`config.mk`:
```
export PLATFORM = asap7
export DESIGN_NAME = max_pool_2x2
export DESIGN_NICKNAME = d
export VERILOG_FILES = /design/src/rtl/max_pool_2x2_pkg.sv /design/src/rtl/max_pool_2x2_line_buf.sv /design/src/rtl/max_pool_2x2.sv
export SDC_FILE = /design/constraint.sdc
export NUM_CORES = 2
export LEC_CHECK = 0
export ABC_AREA = 0
export BUFFER_PORTS_ARGS = -buffer_cell BUFx2_ASAP7_75t_R
export CAP_MARGIN = 20
export CORE_UTILIZATION = 65
export CORNER = TC
export CTS_CLUSTER_DIAMETER = 8
export CTS_CLUSTER_SIZE = 28
export DETAILED_ROUTE_END_ITERATION = 6
export PLACE_DENSITY = 0.87
export SLEW_MARGIN = 5
export SYNTH_ARGS = -nofsm -noshare
export SYNTH_HDL_FRONTEND = slang
export SYNTH_SLANG_ARGS = --single-unit
```
`constraint.sdc`:
```
# times in ps, capacitances in fF
create_clock -name clk -period 1345 [get_ports clk]
set_input_delay 269 -clock clk [delete_from_list [all_inputs] [get_ports clk]]
set_output_delay 269 -clock clk [all_outputs]
set_load 0.5 [all_outputs]
```
`src/rtl/max_pool_2x2_pkg.sv`:
```
// Shared types and helpers for the 2x2 max-pooling stage and its variants.
package max_pool_2x2_pkg;

  localparam int PIX_W = 16;

  typedef enum logic [1:0] {
    IDLE     = 2'd0,
    EVEN_ROW = 2'd1,
    ODD_ROW  = 2'd2,
    FINISH   = 2'd3
  } state_t;

  function automatic logic signed [PIX_W-1:0] max16(input logic signed [PIX_W-1:0] a,
                                                    input logic signed [PIX_W-1:0] b);
    return (a > b) ? a : b;
  endfunction

endpackage

```
`src/rtl/max_pool_2x2_line_buf.sv`:
```
// One-row buffer of horizontal maxima: synchronous write, combinational read.
module pool_line_buf #(
  parameter int DEPTH = 64,
  parameter int AW    = 6,
  parameter int W     = 32
) (
  input  logic          clk,
  input  logic          we,
  input  logic [AW-1:0] waddr,
  input  logic [W-1:0]  wdata,
  input  logic [AW-1:0] raddr,
  output logic [W-1:0]  rdata
);

  logic [W-1:0] mem [DEPTH];

  always_ff @(posedge clk) begin
    if (we) mem[waddr] <= wdata;
  end

  assign rdata = mem[raddr];

endmodule

```
`src/rtl/max_pool_2x2.sv`:
```
// 2x2 stride-2 max pooling over a raster stream of POX pixels per beat;
// even rows fill the line buffer, odd rows combine with it and emit POX/2 lanes.
module max_pool_2x2
  import max_pool_2x2_pkg::*;
#(
  parameter int POX       = 4,
  parameter int MAX_BEATS = 64,
  parameter int BEAT_W    = 6
) (
  input  logic                        clk,
  input  logic                        rst,
  input  logic                        start,
  input  logic [15:0]                 cfg_row_beats,
  input  logic [15:0]                 cfg_rows,
  input  logic [POX*PIX_W-1:0]        in_data,
  input  logic                        in_valid,
  output logic [(POX/2)*PIX_W-1:0]    pool_out,
  output logic                        pool_out_valid,
  output logic                        busy,
  output logic                        done,
  output logic [1:0]                  state_dbg
);

  localparam int LANES = POX / 2;
  localparam int OW    = LANES * PIX_W;
  localparam logic [BEAT_W:0] MAX_BEATS_W = (BEAT_W + 1)'(MAX_BEATS);

  state_t              state;
  logic [BEAT_W:0]     beats_q;
  logic [15:0]         rows_q;
  logic [BEAT_W-1:0]   beat_cnt;
  logic [15:0]         row_cnt;

  logic [OW-1:0]       hmax;
  logic [OW-1:0]       pooled;
  logic [OW-1:0]       lb_rdata;
  logic [BEAT_W:0]     beats_clamp;
  logic [15:0]         rows_even;
  logic                last_beat;

  // Horizontal max of each lane pair, then vertical max against the stored row.
  always_comb begin
    hmax   = '0;
    pooled = '0;
    for (int q = 0; q < LANES; q++) begin
      hmax[q*PIX_W +: PIX_W]   = max16(in_data[(2*q)*PIX_W +: PIX_W],
                                       in_data[(2*q+1)*PIX_W +: PIX_W]);
      pooled[q*PIX_W +: PIX_W] = max16(hmax[q*PIX_W +: PIX_W],
                                       lb_rdata[q*PIX_W +: PIX_W]);
    end
  end

  assign beats_clamp = (cfg_row_beats > 16'(MAX_BEATS)) ? MAX_BEATS_W
                                                         : cfg_row_beats[BEAT_W:0];
  assign rows_even   = cfg_rows & 16'hFFFE;
  assign last_beat   = ({1'b0, beat_cnt} == (beats_q - (BEAT_W + 1)'(1)));
  assign busy        = (state != IDLE);
  assign state_dbg   = state;

  pool_line_buf #(
    .DEPTH (MAX_BEATS),
    .AW    (BEAT_W),
    .W     (OW)
  ) u_line_buf (
    .clk   (clk),
    .we    ((state == EVEN_ROW) && in_valid),
    .waddr (beat_cnt),
    .wdata (hmax),
    .raddr (beat_cnt),
    .rdata (lb_rdata)
  );

  always_ff @(posedge clk) begin
    if (!rst) begin
      state          <= IDLE;
      beats_q        <= '0;
      rows_q         <= '0;
      beat_cnt       <= '0;
      row_cnt        <= '0;
      pool_out       <= '0;
      pool_out_valid <= 1'b0;
      done           <= 1'b0;
    end else begin
      pool_out_valid <= 1'b0;
      done           <= 1'b0;
      case (state)
        IDLE: begin
          if (start) begin
            beats_q  <= beats_clamp;
            rows_q   <= rows_even;
            beat_cnt <= '0;
            row_cnt  <= '0;
            // An empty frame pulses done right away; FINISH then stays quiet.
            if ((beats_clamp == '0) || (rows_even == '0)) begin
              state <= FINISH;
              done  <= 1'b1;
            end else begin
              state <= EVEN_ROW;
            end
          end
        end
        EVEN_ROW: begin
          if (in_valid) begin
            if (last_beat) begin
              beat_cnt <= '0;
              row_cnt  <= row_cnt + 16'd1;
              state    <= ODD_ROW;
            end else begin
              beat_cnt <= beat_cnt + BEAT_W'(1);
            end
          end
        end
        ODD_ROW: begin
          if (in_valid) begin
            pool_out       <= pooled;
            pool_out_valid <= 1'b1;
            if (last_beat) begin
              beat_cnt <= '0;
              row_cnt  <= row_cnt + 16'd1;
              state    <= ((row_cnt + 16'd1) == rows_q) ? FINISH : EVEN_ROW;
            end else begin
              beat_cnt <= beat_cnt + BEAT_W'(1);
            end
          end
        end
        FINISH: begin
          done  <= (beats_q != '0) && (rows_q != '0);
          state <= IDLE;
        end
        default: state <= IDLE;
      endcase
    end
  end

endmodule

```
`asap7_excerpts/config.mk`:
```
# Excerpt of asap7/config.mk
# A value set with ?= is a default, which the design's own settings replace.
export DONT_USE_CELLS          = *x1p*_ASAP7* *xp*_ASAP7*
export DONT_USE_CELLS          += SDF* ICG*
export IO_PLACER_H             ?= M4
export IO_PLACER_V             ?= M5
export MIN_ROUTING_LAYER       ?= M2
export MIN_CLK_ROUTING_LAYER   ?= M4
export MAX_ROUTING_LAYER       ?= M7
```
`asap7_excerpts/tech.lef`:
```
# Excerpt of asap7/lef/asap7_tech_1x_201209.lef
LAYER M2
  TYPE ROUTING ;
  DIRECTION HORIZONTAL ;
  WIDTH 0.018 ;
  PITCH 0.045 0.036 ;
END M2
LAYER M3
  TYPE ROUTING ;
  DIRECTION VERTICAL ;
  PITCH 0.036 ;
  WIDTH 0.018 ;
END M3
LAYER M4
  TYPE ROUTING ;
  DIRECTION HORIZONTAL ;
  PITCH 0.048 ;
  WIDTH 0.024 ;
END M4
LAYER M5
  TYPE ROUTING ;
  DIRECTION VERTICAL ;
  PITCH 0.048 ;
  WIDTH 0.024 ;
END M5
LAYER M6
  TYPE ROUTING ;
  DIRECTION HORIZONTAL ;
  PITCH 0.064 ;
  WIDTH 0.032 ;
END M6
LAYER M7
  TYPE ROUTING ;
  DIRECTION VERTICAL ;
  PITCH 0.064 ;
  WIDTH 0.032 ;
  TYPE ROUTING ;
  DIRECTION VERTICAL ;
END M7
# Excerpt of asap7/lef/asap7sc7p5t_28_R_1x_220121a.lef
SITE asap7sc7p5t
  CLASS CORE ;
  SIZE 0.054 BY 0.270 ;
END asap7sc7p5t
```
`asap7_excerpts/setRC.tcl`:
```
# Excerpt of asap7/setRC.tcl
# Resistance in kohm and capacitance in fF, per um of wire. Final timing uses extracted values instead.
set_layer_rc -layer M2 -resistance 4.62311E-02 -capacitance 1.84542E-01
set_layer_rc -layer M3 -resistance 3.63251E-02 -capacitance 1.53955E-01
set_layer_rc -layer M4 -resistance 2.03083E-02 -capacitance 1.89434E-01
set_layer_rc -layer M5 -resistance 1.93005E-02 -capacitance 1.71593E-01
set_layer_rc -layer M6 -resistance 1.18619E-02 -capacitance 1.76146E-01
set_layer_rc -layer M7 -resistance 1.25311E-02 -capacitance 1.47030E-01
set_wire_rc -signal -resistance 3.23151E-02 -capacitance 1.73323E-01
set_wire_rc -clock -resistance 5.13971E-02 -capacitance 1.44549E-01
```
`asap7_excerpts/cells.lib`:
```
/* Parts of the Liberty data used for synthesis and timing (excerpt, values as in the source). It
   holds, for a selection of cell families, the type with the most total area after synthesis. It
   also covers part of the worst setup path after synthesis. Some of that path's arcs have their
   delay table, with only the index points near the path's slews and loads. Of an arc's conditions,
   only those that set its delay on the path are kept. Units and nominal conditions, the same in
   each file, are given once. Other cells, attributes and tables are omitted. */
/* asap7/lib/NLDM/asap7sc7p5t_AO_RVT_TT_nldm_211120.lib.gz */
library (asap7sc7p5t_AO_RVT_TT_nldm_211120) {
  delay_model : table_lookup;
  capacitive_load_unit (1,ff);
  leakage_power_unit : "1pW";
  time_unit : "1ps";
  voltage_unit : "1V";
  nom_temperature : 25;
  nom_voltage : 0.7;
  operating_conditions (PVT_0P7V_25C) {
    process : 1;
    temperature : 25;
    voltage : 0.7;
  }
  lu_table_template (delay_template_7x7_x1) {
    variable_1 : input_net_transition;
    variable_2 : total_output_net_capacitance;
  }
  cell (AO21x1_ASAP7_75t_R) {
    area : 0.08748;
    leakage_power () {
      value : 121.333;
    }
    pin (Y) {
      direction : output;
      function : "(A1 * A2) + (B)";
    }
    pin (A1) {
      direction : input;
      capacitance : 0.556025;
    }
    pin (A2) {
      direction : input;
      capacitance : 0.57002;
    }
    pin (B) {
      direction : input;
      capacitance : 0.570737;
    }
  }
  cell (AO221x1_ASAP7_75t_R) {
    area : 0.1458;
    pin (Y) {
      direction : output;
      function : "(A1 * A2) + (B1 * B2) + (C)";
      timing () {
        related_pin : "A1";
        timing_sense : positive_unate;
        timing_type : combinational;
        when : "(A2 * !B1 * !B2 * !C)";
        cell_rise (delay_template_7x7_x1) {
          index_1 ("20, 40");
          index_2 ("1.44, 2.88, 5.76");
          values ( \
            "34.5372, 40.9651, 52.7908", \
            "40.8687, 47.2967, 59.1113" \
          );
        }
      }
    }
    pin (A1) {
      direction : input;
      capacitance : 0.47191;
    }
    pin (A2) {
      direction : input;
      capacitance : 0.437606;
    }
    pin (B1) {
      direction : input;
      capacitance : 0.517836;
    }
    pin (B2) {
      direction : input;
      capacitance : 0.484954;
    }
    pin (C) {
      direction : input;
      capacitance : 0.481658;
    }
  }
}
/* asap7/lib/NLDM/asap7sc7p5t_INVBUF_RVT_TT_nldm_220122.lib.gz */
library (asap7sc7p5t_INVBUF_RVT_TT_nldm_211120) {
  lu_table_template (delay_template_7x7_x1) {
    variable_1 : input_net_transition;
    variable_2 : total_output_net_capacitance;
  }
  cell (BUFx2_ASAP7_75t_R) {
    area : 0.0729;
    leakage_power () {
      value : 136.426;
    }
    pin (Y) {
      direction : output;
      function : "A";
    }
    pin (A) {
      direction : input;
      capacitance : 0.534279;
    }
  }
  cell (BUFx3_ASAP7_75t_R) {
    area : 0.08748;
    pin (Y) {
      direction : output;
      function : "A";
      timing () {
        related_pin : "A";
        timing_sense : positive_unate;
        timing_type : combinational;
        cell_fall (delay_template_7x7_x1) {
          index_1 ("40, 80, 160");
          index_2 ("2.88, 5.76");
          values ( \
            "30.5576, 34.4179", \
            "39.3076, 43.3931", \
            "51.374, 55.7983" \
          );
        }
      }
    }
    pin (A) {
      direction : input;
      capacitance : 0.62959;
    }
  }
}
/* asap7/lib/NLDM/asap7sc7p5t_OA_RVT_TT_nldm_211120.lib.gz */
library (asap7sc7p5t_OA_RVT_TT_nldm_211120) {
  lu_table_template (delay_template_7x7_x1) {
    variable_1 : input_net_transition;
    variable_2 : total_output_net_capacitance;
  }
  cell (OA211x2_ASAP7_75t_R) {
    area : 0.11664;
    pin (Y) {
      direction : output;
      function : "(A1 * B * C) + (A2 * B * C)";
      timing () {
        related_pin : "A1";
        timing_sense : positive_unate;
        timing_type : combinational;
        cell_fall (delay_template_7x7_x1) {
          index_1 ("5, 10, 20");
          index_2 ("1.44, 2.88");
          values ( \
            "31.6938, 35.6554", \
            "32.9037, 36.8356", \
            "35.2463, 39.199" \
          );
        }
      }
    }
    pin (A1) {
      direction : input;
      capacitance : 0.488092;
    }
    pin (A2) {
      direction : input;
      capacitance : 0.516908;
    }
    pin (B) {
      direction : input;
      capacitance : 0.393812;
    }
    pin (C) {
      direction : input;
      capacitance : 0.404454;
    }
  }
  cell (OA21x2_ASAP7_75t_R) {
    area : 0.10206;
    leakage_power () {
      value : 177.822;
    }
    pin (Y) {
      direction : output;
      function : "(A1 * B) + (A2 * B)";
    }
    pin (A1) {
      direction : input;
      capacitance : 0.554684;
    }
    pin (A2) {
      direction : input;
      capacitance : 0.584891;
    }
    pin (B) {
      direction : input;
      capacitance : 0.572654;
    }
  }
}
/* asap7/lib/NLDM/asap7sc7p5t_SEQ_RVT_TT_nldm_220123.lib */
library (asap7sc7p5t_SEQ_RVT_TT_nldm_220123) {
  cell (DFFHQNx1_ASAP7_75t_R) {
    area : 0.2916;
    leakage_power () {
      value : 229.737;
    }
    pin (QN) {
      direction : output;
      function : "IQN";
    }
    pin (CLK) {
      direction : input;
      capacitance : 0.474736;
    }
    pin (D) {
      direction : input;
      capacitance : 0.558822;
    }
    ff (IQN,IQNN) {
      clocked_on : "CLK";
      next_state : "!D";
    }
  }
}
/* asap7/lib/NLDM/asap7sc7p5t_SIMPLE_RVT_TT_nldm_211120.lib.gz */
library (asap7sc7p5t_SIMPLE_RVT_TT_nldm_211120) {
  lu_table_template (delay_template_7x7_x1) {
    variable_1 : input_net_transition;
    variable_2 : total_output_net_capacitance;
  }
  cell (AND5x1_ASAP7_75t_R) {
    area : 0.11664;
    pin (Y) {
      direction : output;
      function : "(A * B * C * D * E)";
      timing () {
        related_pin : "A";
        timing_sense : positive_unate;
        timing_type : combinational;
        cell_rise (delay_template_7x7_x1) {
          index_1 ("10, 20");
          index_2 ("5.76, 11.52, 23.04");
          values ( \
            "56.1739, 79.6921, 125.401", \
            "58.4816, 82.0331, 127.709" \
          );
        }
      }
    }
    pin (A) {
      direction : input;
      capacitance : 0.515454;
    }
    pin (B) {
      direction : input;
      capacitance : 0.467662;
    }
    pin (C) {
      direction : input;
      capacitance : 0.466734;
    }
    pin (D) {
      direction : input;
      capacitance : 0.468173;
    }
    pin (E) {
      direction : input;
      capacitance : 0.505024;
    }
  }
  cell (NAND2x1_ASAP7_75t_R) {
    area : 0.08748;
    leakage_power () {
      value : 91.2355;
    }
    pin (Y) {
      direction : output;
      function : "(!A) + (!B)";
      timing () {
        related_pin : "B";
        timing_sense : negative_unate;
        timing_type : combinational;
        cell_rise (delay_template_7x7_x1) {
          index_1 ("10, 20, 40");
          index_2 ("2.88, 5.76, 11.52");
          values ( \
            "19.0423, 30.5922, 53.3917", \
            "22.6515, 34.1504, 57.0868", \
            "29.8862, 41.8162, 64.6018" \
          );
        }
      }
    }
    pin (A) {
      direction : input;
      capacitance : 0.990183;
    }
    pin (B) {
      direction : input;
      capacitance : 0.990331;
    }
  }
  cell (XNOR2x2_ASAP7_75t_R) {
    area : 0.16038;
    pin (Y) {
      direction : output;
      function : "(A * B) + (!A * !B)";
      timing () {
        related_pin : "B";
        timing_sense : negative_unate;
        timing_type : combinational;
        when : "!A";
        cell_fall (delay_template_7x7_x1) {
          index_1 ("5, 10, 20");
          index_2 ("1.44, 2.88, 5.76");
          values ( \
            "34.1295, 37.7838, 43.7251", \
            "35.6131, 39.2336, 45.1802", \
            "38.2382, 41.883, 47.8217" \
          );
        }
      }
    }
    pin (A) {
      direction : input;
      capacitance : 0.972655;
    }
    pin (B) {
      direction : input;
      capacitance : 0.940348;
    }
  }
}
```
Cells and area after synthesis, for the excerpt's cell types
Instances and area
  DFFHQNx1: count 2134, area of all instances 622.274 µm²
  OA21x2: count 2165, area of all instances 220.960 µm²
  NAND2x1: count 2219, area of all instances 194.118 µm²
  OA211x2: count 935, area of all instances 109.058 µm²
  AO21x1: count 1085, area of all instances 94.916 µm²
  BUFx2: count 1052, area of all instances 76.691 µm²
  XNOR2x2: count 47, area of all instances 7.538 µm²
  BUFx3: count 75, area of all instances 6.561 µm²
  AO221x1: count 27, area of all instances 3.937 µm²
  AND5x1: count 6, area of all instances 0.700 µm²
  types not in the excerpt (37): count 2344, area of all instances 186.260 µm²
  total: count 12089, area of all instances 1523.012 µm²

Worst setup path after synthesis, arc by arc
OpenSTA, ideal clock, no wires.
Launch
  path type: input-to-reg
  input arrival: 269.0 ps
Arcs
  XNOR2x2: pins B->Y, transitions rise->fall, input transition 0.0 ps, load 0.40 fF, cell delay 30.0 ps
  OA211x2: pins C->Y, transitions fall->fall, input transition 8.5 ps, load 0.99 fF, cell delay 36.9 ps
  AO221x1: pins A2->Y, transitions fall->fall, input transition 14.0 ps, load 0.91 fF, cell delay 32.6 ps
  AOI211x1: pins A2->Y, transitions fall->rise, input transition 13.5 ps, load 1.82 fF, cell delay 21.7 ps
  OAI21x1: pins B->Y, transitions rise->fall, input transition 33.0 ps, load 3.37 fF, cell delay 24.6 ps
  AND2x2: pins B->Y, transitions fall->fall, input transition 30.4 ps, load 3.95 fF, cell delay 32.9 ps
  BUFx2: pins A->Y, transitions fall->fall, input transition 18.4 ps, load 8.47 fF, cell delay 36.1 ps
  NAND2x1: pins B->Y, transitions fall->rise, input transition 32.6 ps, load 3.94 fF, cell delay 31.5 ps
  AO21x1: pins A1->Y, transitions rise->rise, input transition 41.6 ps, load 0.51 fF, cell delay 22.4 ps
  AND5x1: pins A->Y, transitions rise->rise, input transition 10.0 ps, load 1.37 fF, cell delay 38.2 ps
  AO221x1: pins A1->Y, transitions rise->rise, input transition 22.2 ps, load 1.73 fF, cell delay 36.5 ps
  AOI211x1: pins A2->Y, transitions rise->fall, input transition 22.0 ps, load 3.37 fF, cell delay 35.6 ps
  BUFx3: pins A->Y, transitions fall->fall, input transition 53.5 ps, load 5.35 fF, cell delay 36.9 ps
  OA211x2: pins A1->Y, transitions fall->fall, input transition 18.0 ps, load 0.48 fF, cell delay 32.1 ps
  AO221x1: pins C->Y, transitions fall->fall, input transition 12.3 ps, load 0.56 fF, cell delay 30.3 ps
End of the path
  arrival time: 747.3 ps
  data required time: 1338.6 ps
  slack: 591.2 ps

==> run summary <==
The run finished, with violations left. The final reports fail on max-slew violations. The number of failing hold endpoints at the final stage is 0.

For this run, the top clock speed supported by timing is 966 MHz. The post-DP HPWL came out at 22.0 mm. The first-pass GRT wire length is 55.5 mm.

The number of cells produced by synthesis came out at 12.1k. The cell family contributing the most delay on the critical path is simple AND/OR/NAND/NOR gates. Clock-pin slew was measured on the worst setup and hold paths at 17 ps.

The number of hold buffers added after CTS is 0. The share of the clock period used by the worst path came out at 77.0%. The part of the power in the clock network is 40.3%. The synthesized area per cell is 0.126 um^2. The number of optimization iterations in the first detailed-route pass is 5.

The number of pins exceeding their max-slew limit in the final report is 195. The root buffer cell chosen for the clock tree is BUFx16f. At the end of routability-driven placement, the weighted congestion stood at 0.601. The total design power came out at 4410 uW. Setup repair after global routing left no endpoint under its margin.

The async set-or-reset flop fraction in the synthesized netlist came out at 0%. The internal power contribution came out at 3230 uW. The sequential cell area fraction in the yosys report came out at 40.9%. The cell repeated most along the worst path is OR3x1.

The switching portion of total power is 26.7%. By count the netlist is led by NAND2x1, OA21x2, DFFHQNx1. The share of total power in combinational logic came out at 15.0%. The die outline width came out at 50.4 um. The critical path goes through BUFx10 > BUFx10 > OA211x2 > OR3x1 > AND3x1 > OA33x2 > OR3x1 > AND3x1 > OR4x1 > OR5x1 > AO31x2 > AO31x2 > OR3x1 > OA211x2. The data required time of the critical path is 1442 ps. For the pin with the worst max-slew slack, the measured transition is 377 ps. The count of max-cap constraint violations came out at 0. The die footprint came out at 0.00254 mm^2.

In this run the remaining antenna-violating nets after routing total 0. The most common flop cell mapped by yosys is DFFHQNx1. The class of the most critical hold timing path is reg -> reg. In this run the power spent charging and discharging nets is 1180 uW. The number of warnings reported in the yosys synthesis log is 1. The starting density of the core is 65.6%. The critical path is of the reg -> reg type. The setup total negative slack came out at 0 ps. The top-level port count came out at 137. The via-per-instance ratio is 9.24.

Hold timing on the final database bottoms out at a slack of 53.2 ps. The number of remaining DRC errors is 0. The total number of clock tree sinks came out at 2134. The clock network latency to the later pin of the worst-skew pair is 116 ps. The largest fanout of any net on the critical path came out at 147. The overall overflow remaining after global route came out at 0. The leakage power summed over all cells came out at 1.68 uW. Compared with the post-synthesis result, the final layout area differs by 1.96%. The clock passes through at most 3 buffers.

The number of cells upsized or downsized after cts is 0. The setup skew after layout is 16.2 ps. The H-tree level count came out at 3. The net count reported at finish came out at 11.5k.

The height of the die is 50.4 um. The delay of the slowest cell on the worst path is 144 ps. In the final routing, the length of wire on M2 measures 11.3 mm. The repair_antennas step left the layout with diodes totalling 0.

Of all cell types, the one taking the most synthesized area is DFFHQNx1. STA classifies the critical path endpoint as a flop. The number of filler cells placed in the layout came out at 10.5k. The routed wire length on M3 came out at 18.9 mm. The slowest stage of the critical path belongs to the cell DFFHQNx3. The post-route netlist has 36.5% of its cells at a drive strength greater than 1.

Wires add up to 38.0 mm. The detailed-route wire length per cell is 3.19 um. After floorplanning, the core was divided into 178 placement rows.

The number of buffers and inverters on the critical path is 2. The most common cell in the synthesized netlist is NAND2x1. The post-layout minimum cycle time is 1035 ps. The number of nets handed over by synthesis was 12.2k. The sequential standard cell area is 622 um^2. After synthesis the netlist holds a flip-flop and latch count of 2134. The worst vdd rail ir drop is 2580 uV. For this block, the via count after detailed routing is 110k.

The multi-input combinational cells in the finished layout cover a total of 769 um^2. For the worst setup path, the data arrival time is 1133 ps. The routed wire length on M4 is 6.58 mm. Per report_power, the sequential group accounts for 44.7% of the total. The number of different library cells used by synthesis comes to 47.

The TritonCTS clock tree is done. The number of global-route vias before repair came out at 96.6k. After clock tree synthesis, the setup repair step added 0 buffers. The area fraction of the dominant cell type after synthesis came out at 40.9%.

The count of input and output buffers came out at 135. The region available for standard cell placement spans 0.00232 mm^2. The detailed router finished its first iteration with 3123 violations. After synthesis, the cell types taking the most area are DFFHQNx1, OA21x2, NAND2x1, OA211x2, AO21x1. The number of setup violations in the final report came out at 0.

The cell area power density came out at 2840 mW/mm^2. The post-synth design cell area is 0.00152 mm^2. STA classifies the critical path startpoint as a flop. The number of CTS-inserted buffers is 120. The worst slew slack as a fraction of its limit is -18.0%. Entering global routing, the biggest net connects 179 pins. The overall track demand over capacity in global routing is 17.2%.
-- flip-flops by register name, indices dropped and copies added, names as in the netlist, named ones only --
name,flops
beats_q,7
u_line_buf.mem,2048
done,1
pool_out,32
pool_out_valid,1
rows_q,15
row_cnt,16
state_dbg,2
beat_cnt,6
-- per-layer routing --
| metal | vias to the layer above | track usage, % | part of all wire, % |
|---|---|---|---|
| M6 | 6 | 0.0409 | 0.11 |
| M4 | 841 | 5.21 | 17 |
| M5 | 35 | 3.06 | 3.0 |
| M3 | 9965 | 36.7 | 50 |
| M2 | 60000 | 38.5 | 30 |
| M1 | 39200 | - | - |
| M7 | - | 0.0844 | 0.055 |
-- stage by stage --
stage | utilization [%] | instances | setup WS (ps) | cell area [um^2]
after detailed placement | 63.5 | 11700 | 411 | 1470
final | 66.9 | 11900 | 310 | 1550
after global placement | 63.5 | 11700 | 424 | 1470
after global routing | 66.9 | 11900 | 352 | 1550
after CTS | 66.8 | 11900 | 411 | 1550
after floorplan | - | 12100 | 591 | 1520
-- cell type report --
class / count / share of cell area [%]
clock inverters: 84 / 1.27
repair buffers: 337 / 2.06
well taps: 446 / 0.837
clock buffers: 142 / 3.65
inverters: 901 / 2.56
flip-flops and latches: 2134 / 40.1
multi-input cells: 7867 / 49.5
-- placed cells by master, fill, tap and decap left out, types with 16 or more instances in the layout --
master / count
OAI21x1: 105
OA33x2: 22
DFFHQNx1: 2130
BUFx24: 121
INVx1: 894
AOI211x1: 19
BUFx2: 138
BUFx6f: 33
OR3x1: 396
INVx8: 16
MAJx2: 16
NAND2x1: 2219
AO21x1: 1073
OR4x1: 33
OR2x2: 62
BUFx3: 155
OA21x2: 2165
AOI21x1: 45
XNOR2x2: 47
OA211x2: 935
AO22x1: 27
BUFx10: 20
AND2x2: 306
NOR2x1: 54
AO221x1: 27
AND3x1: 200
-- power by group through the flow --
stage	logic, uW	clock network [uW]	registers, uW
2_1_floorplan	575	0	2030
3_3_place_gp	635	0	2040
3_5_place_dp	641	0	2040
4_1_cts	644	1770	1980
5_1_grt	678	1820	1970
6_report	661	1780	1970
-- cell families (layout without fill, tap and decap cells) --
| logic type | after synthesis | count (layout) | synth area share, % |
|---|---|---|---|
| AOI/OAI and AO/OA | 4485 | 4485 | 30.6 |
| and+or+nand+nor | 3304 | 3304 | 19.1 |
| DFF | 2134 | 2134 | 40.9 |
| buffers and inverters | 2088 | 1464 | 8.64 |
| xor gates and xnor gates | 62 | 62 | 0.653 |
| adders and majority gates | 16 | 16 | 0.138 |
-- path summary, 6_finish.rpt --
| kind | endpoint | from | cells after the start | slack [ps] |
|---|---|---|---|---|
| min | u_line_buf.mem[47][15] | u_line_buf.mem[47][15] | 1 | 53 |
| max reg2reg | pool_out[14] | flop | 14 | 310 |
| max | pool_out[14] | flop | 14 | 310 |
| min reg2reg | u_line_buf.mem[47][15] | u_line_buf.mem[47][15] | 1 | 53 |
(Power assumes the default switching activity.)
